===== config.mk =====
export PLATFORM = ihp-sg13g2
export DESIGN_NAME = control_unit_flat
export DESIGN_NICKNAME = d
export VERILOG_FILES = /design/src/rtl/control_unit_if.sv /design/src/rtl/control_unit.sv /design/src/flat_wrapper.sv
export SDC_FILE = /design/constraint.sdc
export NUM_CORES = 1
export LEC_CHECK = 0
export BUFFER_PORTS_ARGS = -buffer_cell sg13g2_buf_2
export CAP_MARGIN = 40
export CELL_PAD_IN_SITES_DETAIL_PLACEMENT = 1
export CELL_PAD_IN_SITES_GLOBAL_PLACEMENT = 2
export CORE_UTILIZATION = 18
export DETAILED_ROUTE_END_ITERATION = 8
export PLACE_DENSITY = 0.8
export RECOVER_POWER = 100
export SYNTH_ARGS = -nofsm -noshare
export SYNTH_HDL_FRONTEND = slang
export SYNTH_SLANG_ARGS = --single-unit

===== constraint.sdc =====
create_clock -name clock -period 0.9 [get_ports clock]
set_input_delay 0.09 -clock clock [delete_from_list [all_inputs] [get_ports clock]]
set_output_delay 0.09 -clock clock [all_outputs]
set_load 0.005 [all_outputs]

===== src/rtl/control_unit_if.sv =====
// Control-unit <-> datapath bundle: instruction register and stop request in,
// register-select strobes, datapath strobes and ALU operation out.
interface control_unit_if;
  logic [31:0] IR;
  logic        Stop;
  logic        Run;
  logic        Gra, Grb, Grc, Rin, Rout;
  logic        PCin, PCout, MARin, MDRin, MDRout, IRin, Yin;
  logic        Zlowin, Zhighin, Zlowout, Zhighout, HIin, LOin, IncPC, Read;
  logic [3:0]  ALUop;

  modport master (
    input  IR, Stop,
    output Run, Gra, Grb, Grc, Rin, Rout,
    output PCin, PCout, MARin, MDRin, MDRout, IRin, Yin,
    output Zlowin, Zhighin, Zlowout, Zhighout, HIin, LOin, IncPC, Read,
    output ALUop
  );

  modport slave (
    output IR, Stop,
    input  Run, Gra, Grb, Grc, Rin, Rout,
    input  PCin, PCout, MARin, MDRin, MDRout, IRin, Yin,
    input  Zlowin, Zhighin, Zlowout, Zhighout, HIin, LOin, IncPC, Read,
    input  ALUop
  );
endinterface


===== src/rtl/control_unit.sv =====
// Moore sequencer for the fetch/execute datapath: fetch in T0-T2, then a
// per-opcode-class execute sequence; opcode 14 parks the machine in HALT.
//
// state | meaning
// IDLE  | after clear, all strobes low
// T0    | PC -> MAR, PC+1 -> Z
// T1    | Z -> PC, memory read into MDR
// T2    | MDR -> IR
// T3-T6 | execute steps, depending on opcode class
// HALT  | stopped, Run low, left only through clear
module control_unit (
  input  logic            clock,
  input  logic            clear,
  control_unit_if.master  bus
);

  typedef enum logic [3:0] {IDLE, T0, T1, T2, T3, T4, T5, T6, HALT} state_t;

  state_t     state;
  state_t     end_of_instr;
  logic [4:0] opcode;
  logic       is_alu, is_muldiv, is_negnot, is_halt;

  assign opcode    = bus.IR[31:27];
  assign is_alu    = (opcode <= 5'd8);
  assign is_muldiv = (opcode == 5'd9) || (opcode == 5'd10);
  assign is_negnot = (opcode == 5'd11) || (opcode == 5'd12);
  assign is_halt   = (opcode == 5'd14);

  // Stop only matters on the edge that leaves an instruction's last state.
  assign end_of_instr = bus.Stop ? HALT : T0;

  always_ff @(posedge clock or posedge clear) begin
    if (clear) begin
      state <= IDLE;
    end else begin
      case (state)
        IDLE: state <= T0;
        T0:   state <= T1;
        T1:   state <= T2;
        T2:   state <= T3;
        T3: begin
          if (is_halt)                           state <= HALT;
          else if (is_alu || is_muldiv || is_negnot) state <= T4;
          else                                   state <= end_of_instr;
        end
        T4:   state <= is_negnot ? end_of_instr : T5;
        T5:   state <= is_muldiv ? T6 : end_of_instr;
        T6:   state <= end_of_instr;
        HALT: state <= HALT;
        default: state <= IDLE;
      endcase
    end
  end

  assign bus.Run = (state != HALT);

  // The datapath IR loads on the edge leaving T2, so T3 strobes cannot be
  // precomputed a cycle early; decode is from the state register and the IR.
  always_comb begin
    bus.Gra      = 1'b0;
    bus.Grb      = 1'b0;
    bus.Grc      = 1'b0;
    bus.Rin      = 1'b0;
    bus.Rout     = 1'b0;
    bus.PCin     = 1'b0;
    bus.PCout    = 1'b0;
    bus.MARin    = 1'b0;
    bus.MDRin    = 1'b0;
    bus.MDRout   = 1'b0;
    bus.IRin     = 1'b0;
    bus.Yin      = 1'b0;
    bus.Zlowin   = 1'b0;
    bus.Zhighin  = 1'b0;
    bus.Zlowout  = 1'b0;
    bus.Zhighout = 1'b0;
    bus.HIin     = 1'b0;
    bus.LOin     = 1'b0;
    bus.IncPC    = 1'b0;
    bus.Read     = 1'b0;
    bus.ALUop    = 4'd0;
    case (state)
      T0: begin
        bus.PCout  = 1'b1;
        bus.MARin  = 1'b1;
        bus.IncPC  = 1'b1;
        bus.Zlowin = 1'b1;
      end
      T1: begin
        bus.Zlowout = 1'b1;
        bus.PCin    = 1'b1;
        bus.Read    = 1'b1;
        bus.MDRin   = 1'b1;
      end
      T2: begin
        bus.MDRout = 1'b1;
        bus.IRin   = 1'b1;
      end
      T3: begin
        if (is_alu) begin
          bus.Grb  = 1'b1;
          bus.Rout = 1'b1;
          bus.Yin  = 1'b1;
        end else if (is_muldiv) begin
          bus.Gra  = 1'b1;
          bus.Rout = 1'b1;
          bus.Yin  = 1'b1;
        end else if (is_negnot) begin
          bus.Grb    = 1'b1;
          bus.Rout   = 1'b1;
          bus.Zlowin = 1'b1;
          bus.ALUop  = opcode[3:0];
        end
      end
      T4: begin
        if (is_alu) begin
          bus.Grc    = 1'b1;
          bus.Rout   = 1'b1;
          bus.Zlowin = 1'b1;
          bus.ALUop  = opcode[3:0];
        end else if (is_muldiv) begin
          bus.Grb     = 1'b1;
          bus.Rout    = 1'b1;
          bus.Zlowin  = 1'b1;
          bus.Zhighin = 1'b1;
          bus.ALUop   = opcode[3:0];
        end else if (is_negnot) begin
          bus.Zlowout = 1'b1;
          bus.Gra     = 1'b1;
          bus.Rin     = 1'b1;
        end
      end
      T5: begin
        if (is_alu) begin
          bus.Zlowout = 1'b1;
          bus.Gra     = 1'b1;
          bus.Rin     = 1'b1;
        end else if (is_muldiv) begin
          bus.Zlowout = 1'b1;
          bus.LOin    = 1'b1;
        end
      end
      T6: begin
        bus.Zhighout = 1'b1;
        bus.HIin     = 1'b1;
      end
      default: ;
    endcase
  end

endmodule


===== src/flat_wrapper.sv =====
// flat-port wrapper written by rule: the top's interface ports become plain ports
module control_unit_flat 
  (clock, clear, bus_IR, bus_Stop, bus_Run, bus_Gra, bus_Grb, bus_Grc, bus_Rin, bus_Rout, bus_PCin, bus_PCout, bus_MARin, bus_MDRin, bus_MDRout, bus_IRin, bus_Yin, bus_Zlowin, bus_Zhighin, bus_Zlowout, bus_Zhighout, bus_HIin, bus_LOin, bus_IncPC, bus_Read, bus_ALUop);
  control_unit_if bus_i ();
  input  logic clock;
  input  logic clear;
  input wire logic [$bits(bus_i.IR)-1:0] bus_IR;
  input wire logic [$bits(bus_i.Stop)-1:0] bus_Stop;
  output wire logic [$bits(bus_i.Run)-1:0] bus_Run;
  output wire logic [$bits(bus_i.Gra)-1:0] bus_Gra;
  output wire logic [$bits(bus_i.Grb)-1:0] bus_Grb;
  output wire logic [$bits(bus_i.Grc)-1:0] bus_Grc;
  output wire logic [$bits(bus_i.Rin)-1:0] bus_Rin;
  output wire logic [$bits(bus_i.Rout)-1:0] bus_Rout;
  output wire logic [$bits(bus_i.PCin)-1:0] bus_PCin;
  output wire logic [$bits(bus_i.PCout)-1:0] bus_PCout;
  output wire logic [$bits(bus_i.MARin)-1:0] bus_MARin;
  output wire logic [$bits(bus_i.MDRin)-1:0] bus_MDRin;
  output wire logic [$bits(bus_i.MDRout)-1:0] bus_MDRout;
  output wire logic [$bits(bus_i.IRin)-1:0] bus_IRin;
  output wire logic [$bits(bus_i.Yin)-1:0] bus_Yin;
  output wire logic [$bits(bus_i.Zlowin)-1:0] bus_Zlowin;
  output wire logic [$bits(bus_i.Zhighin)-1:0] bus_Zhighin;
  output wire logic [$bits(bus_i.Zlowout)-1:0] bus_Zlowout;
  output wire logic [$bits(bus_i.Zhighout)-1:0] bus_Zhighout;
  output wire logic [$bits(bus_i.HIin)-1:0] bus_HIin;
  output wire logic [$bits(bus_i.LOin)-1:0] bus_LOin;
  output wire logic [$bits(bus_i.IncPC)-1:0] bus_IncPC;
  output wire logic [$bits(bus_i.Read)-1:0] bus_Read;
  output wire logic [$bits(bus_i.ALUop)-1:0] bus_ALUop;
  assign bus_i.IR = bus_IR;
  assign bus_i.Stop = bus_Stop;
  assign bus_Run = bus_i.Run;
  assign bus_Gra = bus_i.Gra;
  assign bus_Grb = bus_i.Grb;
  assign bus_Grc = bus_i.Grc;
  assign bus_Rin = bus_i.Rin;
  assign bus_Rout = bus_i.Rout;
  assign bus_PCin = bus_i.PCin;
  assign bus_PCout = bus_i.PCout;
  assign bus_MARin = bus_i.MARin;
  assign bus_MDRin = bus_i.MDRin;
  assign bus_MDRout = bus_i.MDRout;
  assign bus_IRin = bus_i.IRin;
  assign bus_Yin = bus_i.Yin;
  assign bus_Zlowin = bus_i.Zlowin;
  assign bus_Zhighin = bus_i.Zhighin;
  assign bus_Zlowout = bus_i.Zlowout;
  assign bus_Zhighout = bus_i.Zhighout;
  assign bus_HIin = bus_i.HIin;
  assign bus_LOin = bus_i.LOin;
  assign bus_IncPC = bus_i.IncPC;
  assign bus_Read = bus_i.Read;
  assign bus_ALUop = bus_i.ALUop;
  control_unit u_core (.clock(clock), .clear(clear), .bus(bus_i));
endmodule

==> flow_summary.yaml, run 1 <==
sta:
  slew_headroom_pct: 91.8
  drv_slew: 0
  drv_fanout: 0
  grt_setup_unrepaired: "true"
  finalCritPeriodShare_pct: 129
  min_period_ns: 1.16
  whs_ns: 0.204
  finClkSkew_ns: 0.00247
  clock.fmax_mhz: 864
  hold_viol_final: 0
  worst_pin_slew_ns: 0.204
  finalSetupViolCount: 23
  finalWorstSetupSlack_ns: -0.257
  setup_tns_ns: -3.33
detailed_routing:
  post-route-drc-count: 0
  metal2_length_um: 2440
  routed_wl_um: 4410
  top_layer: "Metal4"
  wl_per_cell_um: 22.6
  dr.pass1.iters: 4
  drtAntennaViolNets: 0
  vias: 1036
  drtIter0Drc: 47
  vias_per_cell: 5.31
  metal4_length_um: 39
  wl_metal3_um: 1930
cells_and_area:
  nFillCells: 535
  regMostFlops: "u_core.state"
  areaGrowthSynthToFinish_pct: 75.9
  multi_input_area_um2: 985
  nets: 231
  final_cells: 195
  top_regs: "u_core.state: 4 flops"
  drive_gt1_share_pct: 45.6
  largest_register_ffs: 4
  final_cell_area_um2: 2110
  antenna_cells: 0
  layout_commonest_cell: "buf_2"
  regArea_um2: 203
  final_cell_mix: "buf_2 (46), buf_1 (36), o21ai_1 (13)"
setup_path:
  arrival_ns: 1.07
  startpoint_type: "register"
  cp_data_required_time_ns: 0.81
  critPathMaxFanout: 5
  setup.worst_path.class: "reg -> out"
  reg2reg_depth: 8
  critPathCaptureType: "output port"
logic_synthesis:
  syn_area_per_cell_um2: 10.6
  synth_cell_type_count: 28
  synthesis.nets: 148
  yosysSeqAreaShare_pct: 16.4
  synth_top_area_cell: "dfrbpq_1"
  syn_inst: 113
  yosysTopAreaCellShare_pct: 16.4
  ys.flop_type: "dfrbpq_1"
  yosys_warnings: 1
  ys_ff_latch: 4
  synth_area_um2: 1200
  synth.area.top_cells: "dfrbpq_1 (16%), o21ai_1 (9.8%), nor2_1 (9.1%)"
placed_design:
  portBuffers: 32
  gp_congestion: 0.521
  placed_cells: 182
  dpl-instance-area_um2: 1780
  place_hpwl_um: 3440
pwr:
  leakage_uw: 0.258
  total_power_uw: 2010
  ir_drop_uv: 4420
  power-per-cell-area_nw_per_um2: 953
clock_network:
  insertion_delay_ns: 0.15
  clk_pin_slew_worst_paths_ns: 0.03
  cts-htree-levels: 1
  ctsRootBufferMaster: "buf_4"
  cts_buffers: 3
  cts_buffer_depth: 2
  cts_tree: "built"
  cts.sinks: 4
  cts_hold_buf: 0
global_routing:
  grt_pass1_wl_um: 6680
  grt_pass1_vias: 1112
  grt.overflow.total: 0
  grt_max_degree: 9
  grt.total_usage_pct: 4.18
  antenna_found_initial: 0
status:
  violations: "setup timing"
  status: "finished with violations"
run:
  drv_cap: 0
floorplanning:
  nWellTaps: 0
  row_count: 21
  die_area_um2: 13600
  die_h_um: 117
  die_w_um: 117
  io_pins: 60
  core_area_um2: 6440
  start_util_pct: 18.6
worst_hold_path:
  hold_path.class: "in -> async"
through the flow:
| stage | utilization [%] | setup slack (ns) |
|---|---|---|
| 4_1_cts | 30.9 | -0.232 |
| 2_1_floorplan | - | 0.0232 |
| 6_report | 32.7 | -0.257 |
| 5_1_grt | 32.7 | -0.330 |
| 3_3_place_gp | 27.6 | -0.0864 |
| 3_5_place_dp | 27.6 | -0.107 |
logic make-up after synthesis:
kind of cell / Yosys count / synth area share, %
AOI/OAI and AO/OA: 22 / 17.7
xor gates and xnor gates: 2 / 2.42
buffers and inverters: 19 / 11.5
DFF: 4 / 16.4
muxes: 1 / 1.52
and+or+nand+nor: 65 / 50.5
per-layer routing:
layer | track usage, % | vias to the layer above
Metal1 | - | 552
Metal2 | 10.3 | 478
Metal4 | 0.175 | 0
Metal3 | 6.71 | 6
Metal5 | 0 | -
final timing paths:
kind | slack (ns) | end | start
max | -0.26 | bus_Grb | u_core.state[2]
min | 0.20 | u_core.state[3] | clear
max reg2reg | -0.13 | u_core.state[3] | u_core.state[2]
min reg2reg | 0.44 | u_core.state[1] | u_core.state[3]
max in group asynchronous | 0.67 | u_core.state[1] | clear
min in group clock | 0.24 | u_core.state[3] | bus_Stop
power breakdown:
part	internal, uW	switching, uW	total (uW)
Combinational	759	644	1400
Clock	133	48.7	182
Sequential	364	59.0	423
Total	1260	751	2010
Yosys cell counts (2+ instances only):
| cell | number |
|---|---|
| a21oi_1 | 4 |
| a22oi_1 | 4 |
| and2_1 | 4 |
| buf_1 | 7 |
| buf_4 | 2 |
| dfrbpq_1 | 4 |
| inv_1 | 9 |
| nand2_1 | 8 |
| nand2b_1 | 5 |
| nand3_1 | 3 |
| nand3b_1 | 3 |
| nand4_1 | 6 |
| nor2_1 | 15 |
| nor2b_1 | 3 |
| nor3_1 | 8 |
| o21ai_1 | 13 |
| or2_1 | 3 |
| xor2_1 | 2 |
area by class of cell:
type | count | share of cell area, %
Sequential cell | 4 | 9.65
Inverter | 9 | 2.33
Clock buffer | 4 | 2.41
Timing Repair Buffer | 88 | 38.8
Multi-Input combinational cell | 90 | 46.8
worst max-delay path: stages (launching register included):
cell and delay, ns:
dfrbpq_2 0.20, nor2b_2 0.15, buf_8 0.11, nand2_2 0.07, buf_2 0.09, buf_2 0.08
nand2b_1 0.08, o21ai_1 0.04, buf_2 0.09
repair_timing:
| action | 4_1_cts | 5_1_grt |
|---|---|---|
| resized for setup | 25 | 23 |
| pin swaps | 23 | 14 |
| setup buffers | 9 | 6 |
| setup endpoints to repair | 26 | 29 |
| gates cloned | 0 | 0 |
| hold endpoints to repair | 0 | 0 |
No activity file was read; power rests on OpenSTA's default activity.
==> inputs of run 2 (changes only) <==
- BUFFER_PORTS_ARGS: -buffer_cell sg13g2_buf_2 -> -buffer_cell sg13g2_buf_1
- PLACE_DENSITY: 0.8 -> not set
- PLACE_DENSITY_LB_ADDON: not set -> 0.2
==> flow_summary.yaml, run 2 (synthesized netlist as in run 1, its figures left out) <==
status:
  status: "finished with violations"
  violations: "setup timing"
cells_and_area:
  layout_commonest_cell: "buf_1"
  final_cells: 211
  largest_register_ffs: 4
  antenna_cells: 0
  nets: 247
  top_regs: "u_core.state: 4 flops"
  areaGrowthSynthToFinish_pct: 90.2
  final_cell_mix: "buf_1 (60), buf_2 (35), o21ai_1 (13)"
  regMostFlops: "u_core.state"
  drive_gt1_share_pct: 38.4
setup_path:
  cp-startpoint: "u_core.state[3]"
  startpoint_type: "register"
  setup.worst_path.class: "reg -> out"
  cp_data_required_time_ns: 0.81
  critPathCaptureType: "output port"
  r2r-start: "u_core.state[2]"
  arrival_ns: 1.07
  critPathMaxFanout: 4
detailed_routing:
  vias_per_cell: 5.16
  dr.pass1.iters: 4
  wl_per_cell_um: 22.1
  post-route-drc-count: 0
  drtIter0Drc: 63
  routed_wl_um: 4660
  drtAntennaViolNets: 0
  vias: 1089
clock_network:
  cts-htree-levels: 1
  cts_hold_buf: 0
  ctsRootBufferMaster: "buf_4"
  cts_buffer_depth: 2
  insertion_delay_ns: 0.16
  clk_pin_slew_worst_paths_ns: 0.03
  cts.sinks: 4
  cts_tree: "built"
  cts_buffers: 3
floorplanning:
  start_util_pct: 18.6
  nWellTaps: 0
  io_pins: 60
  die_h_um: 117
  row_count: 21
  core_area_um2: 6440
  die_w_um: 117
  die_area_um2: 13600
sta:
  finClkSkew_ns: 0.00741
  finalSetupViolCount: 20
  hold_viol_final: 0
  min_period_ns: 1.16
  clock.fmax_mhz: 860
  drv_fanout: 0
  slew_headroom_pct: 93.1
  finalCritPeriodShare_pct: 129
  drv_slew: 0
  setup_tns_ns: -3.22
  grt_setup_unrepaired: "true"
  worst_pin_slew_ns: 0.174
  finalWorstSetupSlack_ns: -0.263
worst_hold_path:
  hold_path.class: "in -> async"
pwr:
  leakage_uw: 0.249
  ir_drop_uv: 2250
  switching_power_uw: 748
  comb_power_share_pct: 69.8
  p_int_uw: 1300
  power-per-cell-area_nw_per_um2: 901
  p_seq_share_pct: 20.9
  power_frac_clock_pct: 9.3
  p_sw_share_pct: 36.5
global_routing:
  grt_max_degree: 9
  grt.total_usage_pct: 4.66
  antenna_found_initial: 0
  grt_pass1_wl_um: 7470
  grt.overflow.total: 0
  grt_pass1_vias: 1184
placed_design:
  gp_congestion: 0.530
  pre_cts_ws_ns: -0.159
  placed_cells: 186
  place_hpwl_um: 3620
  portBuffers: 32
run:
  drv_cap: 0
## run 2: cell count changes in the layout (fill, tap and decap cells not counted), sizes merged
cell  delta
buf     +16
## run 2: routing by layer
metal / GRT usage (%) / vias to the layer above / routed length (um)
Metal1: - / 586 / -
Metal2: 11.8 / 493 / 2530
Metal3: 7.44 / 10 / 2040
Metal4: 0 / 0 / 86
Metal5: 0 / - / 0
## run 2: layout make-up
cell class                      count  area [um2]
Timing Repair Buffer              104         994
Inverter                            9        50.8
Sequential cell                     4         203
Multi-Input combinational cell     90         978
Clock buffer                        4        50.8
Fill cell                         537        4160
## run 2: power by group through the flow
stage | clock [uW] | combinational, uW | sequential (uW)
5_1_grt | 213 | 1580 | 437
4_1_cts | 189 | 1270 | 428
2_1_floorplan | 0 | 553 | 396
3_3_place_gp | 0 | 963 | 409
3_5_place_dp | 0 | 982 | 413
6_report | 192 | 1430 | 428
## run 2: critical path, cell delays in order (launching register included)
cell	delay (ns)
dfrbpq_2	0.20
nand2b_2	0.13
buf_8	0.09
nor2_2	0.09
buf_2	0.11
a22oi_1	0.09
nor3_2	0.11
buf_2	0.09
## run 2: stage by stage
step / utilization [%] / area [um2] / total power (uW) / hold WS (ns)
final: 35.4 / 2280 / 2050 / 0.209
after global routing: 35.4 / 2280 / 2230 / 0.227
after CTS: 31.5 / 2030 / 1890 / 0.199
after detailed placement: 27.0 / 1740 / 1390 / 0.358
after global placement: 27.0 / 1740 / 1370 / 0.351
after floorplan: - / 1200 / 949 / 0.209
## run 2: worst paths after layout
path                                   end  slack (ns)  cells past startpoint
max                           bus_ALUop[0]       -0.26                      7
min                        u_core.state[3]        0.21                      2
max reg2reg                u_core.state[2]       -0.16                      8
min reg2reg                u_core.state[1]        0.46                      3
max in group asynchronous  u_core.state[1]        0.66                      2
min in group clock         u_core.state[3]        0.24                      3
## run 2: repair_timing
| action | 4_1_cts | 5_1_grt |
|---|---|---|
| setup buffers | 10 | 14 |
| gates resized for setup | 40 | 36 |
| setup endpoints to repair | 28 | 29 |
| hold endpoints to repair | 0 | 0 |
| pin swaps | 13 | 21 |
==> inputs of run 3 (changes only) <==
- CORE_UTILIZATION: 18 -> 20
- clock period: 0.9 -> 1.1 ns (I/O delays scaled with it)
==> flow_summary.yaml, run 3 (synthesized netlist as in run 1, its figures left out) <==
status:
  status: "finished with violations"
  violations: "setup timing"
sta:
  slew_headroom_pct: 91.4
  finalSetupViolCount: 6
  finalCritPeriodShare_pct: 106
  grt_setup_unrepaired: "true"
  clock.fmax_mhz: 855
  finClkSkew_ns: 0.000633
  worst_pin_slew_ns: 0.217
  min_period_ns: 1.17
  drv_fanout: 0
  hold_viol_final: 0
  finalWorstSetupSlack_ns: -0.0694
  drv_slew: 0
pwr:
  power-per-cell-area_nw_per_um2: 734
  total_power_uw: 1320
  ir_drop_uv: 3520
  leakage_uw: 0.237
placed_design:
  place_hpwl_um: 3340
  gp_congestion: 0.465
  dpl-instance-area_um2: 1570
  portBuffers: 32
floorplanning:
  io_pins: 60
  start_util_pct: 20.6
  die_w_um: 112
  die_h_um: 112
  die_area_um2: 12600
  row_count: 20
  core_area_um2: 5810
  nWellTaps: 0
global_routing:
  antenna_found_initial: 0
  grt.overflow.total: 0
  grt_max_degree: 9
  grt.total_usage_pct: 4.26
  grt_pass1_wl_um: 6120
  grt_pass1_vias: 1012
worst_hold_path:
  hold_path.class: "in -> async"
detailed_routing:
  wl_metal3_um: 1850
  wl_per_cell_um: 22.3
  drtAntennaViolNets: 0
  drtIter0Drc: 44
  post-route-drc-count: 0
  metal4_length_um: 2
  metal2_length_um: 2120
  vias: 939
  vias_per_cell: 5.28
  routed_wl_um: 3970
  dr.pass1.iters: 4
clock_network:
  ctsRootBufferMaster: "buf_4"
  cts_buffer_depth: 2
  insertion_delay_ns: 0.15
  clk_pin_slew_worst_paths_ns: 0.03
  cts_buffers: 3
  cts.sinks: 4
  cts-htree-levels: 1
  cts_hold_buf: 0
  cts_tree: "built"
setup_path:
  setup.worst_path.class: "reg -> out"
  cp_data_required_time_ns: 0.99
  critPathMaxFanout: 5
  startpoint_type: "register"
  critPathCaptureType: "output port"
  arrival_ns: 1.06
cells_and_area:
  final_cell_mix: "buf_1 (55), buf_2 (15), o21ai_1 (13)"
  drive_gt1_share_pct: 22.5
  final_cell_area_um2: 1800
  layout_commonest_cell: "buf_1"
  nets: 215
  top_regs: "u_core.state: 4 flops"
  areaGrowthSynthToFinish_pct: 50.2
  antenna_cells: 0
  largest_register_ffs: 4
  regMostFlops: "u_core.state"
run:
  drv_cap: 0
run 3: per-layer routing:
layer   up-vias  share of wire (%)  track usage (%)
Metal4        0              0.050                0
Metal3        2                 47             6.91
Metal1      519                  -                -
Metal5        -                  0                0
Metal2      418                 53             10.6
run 3: critical path, cell delays in order, from the launching register on:
cell and delay (ns):
dfrbpq_2 0.19, nor2b_2 0.14, buf_2 0.10, nand2_2 0.09, o21ai_1 0.11, a22oi_1 0.07, nor3_1 0.11, buf_1 0.10
run 3: final cells by class:
cell class / count / area (um2)
clock buffers: 3 / 43.5
fillers: 484 / 4010
inverters: 9 / 49.0
multi-input cells: 90 / 929
flip-flops and latches: 4 / 203
repair buffers: 72 / 573
run 3: worst paths after layout:
kind                                         to            start  slack, ns  depth (start not counted)
min in group clock              u_core.state[3]         bus_Stop       0.27                          3
worst min register to register  u_core.state[1]  u_core.state[3]       0.39                          2
max in group asynchronous       u_core.state[0]            clear       0.85                          2
worst max-delay path               bus_ALUop[1]  u_core.state[2]      -0.07                          7
worst min-delay path            u_core.state[1]            clear       0.23                          2
worst max register to register  u_core.state[2]  u_core.state[2]       0.18                          6
run 3: metrics by stage:
step	utilization, %	hold slack [ns]	setup WS, ns	cells	TNS, ns
after detailed placement	27.1	0.391	0.00114	165	0
final	31.0	0.228	-0.0694	178	-0.292
after global routing	31.0	0.234	-0.150	178	-1.37
after floorplan	-	0.249	0.116	113	0
after CTS	30.0	0.229	-0.106	177	-0.657
after global placement	27.1	0.373	0.0142	165	0
run 3: report_power, final:
group / internal (uW) / switching (uW) / total, uW
Combinational: 414 / 410 / 824
Sequential: 298 / 61.4 / 360
Clock: 98.8 / 36.3 / 135
Total: 811 / 508 / 1320
run 3: what timing repair did:
| action | 4_1_cts | 5_1_grt |
|---|---|---|
| setup buffers | 9 | 1 |
| resized for setup | 15 | 14 |
| endpoints found under the setup margin | 14 | 17 |
| pin swaps | 8 | 5 |
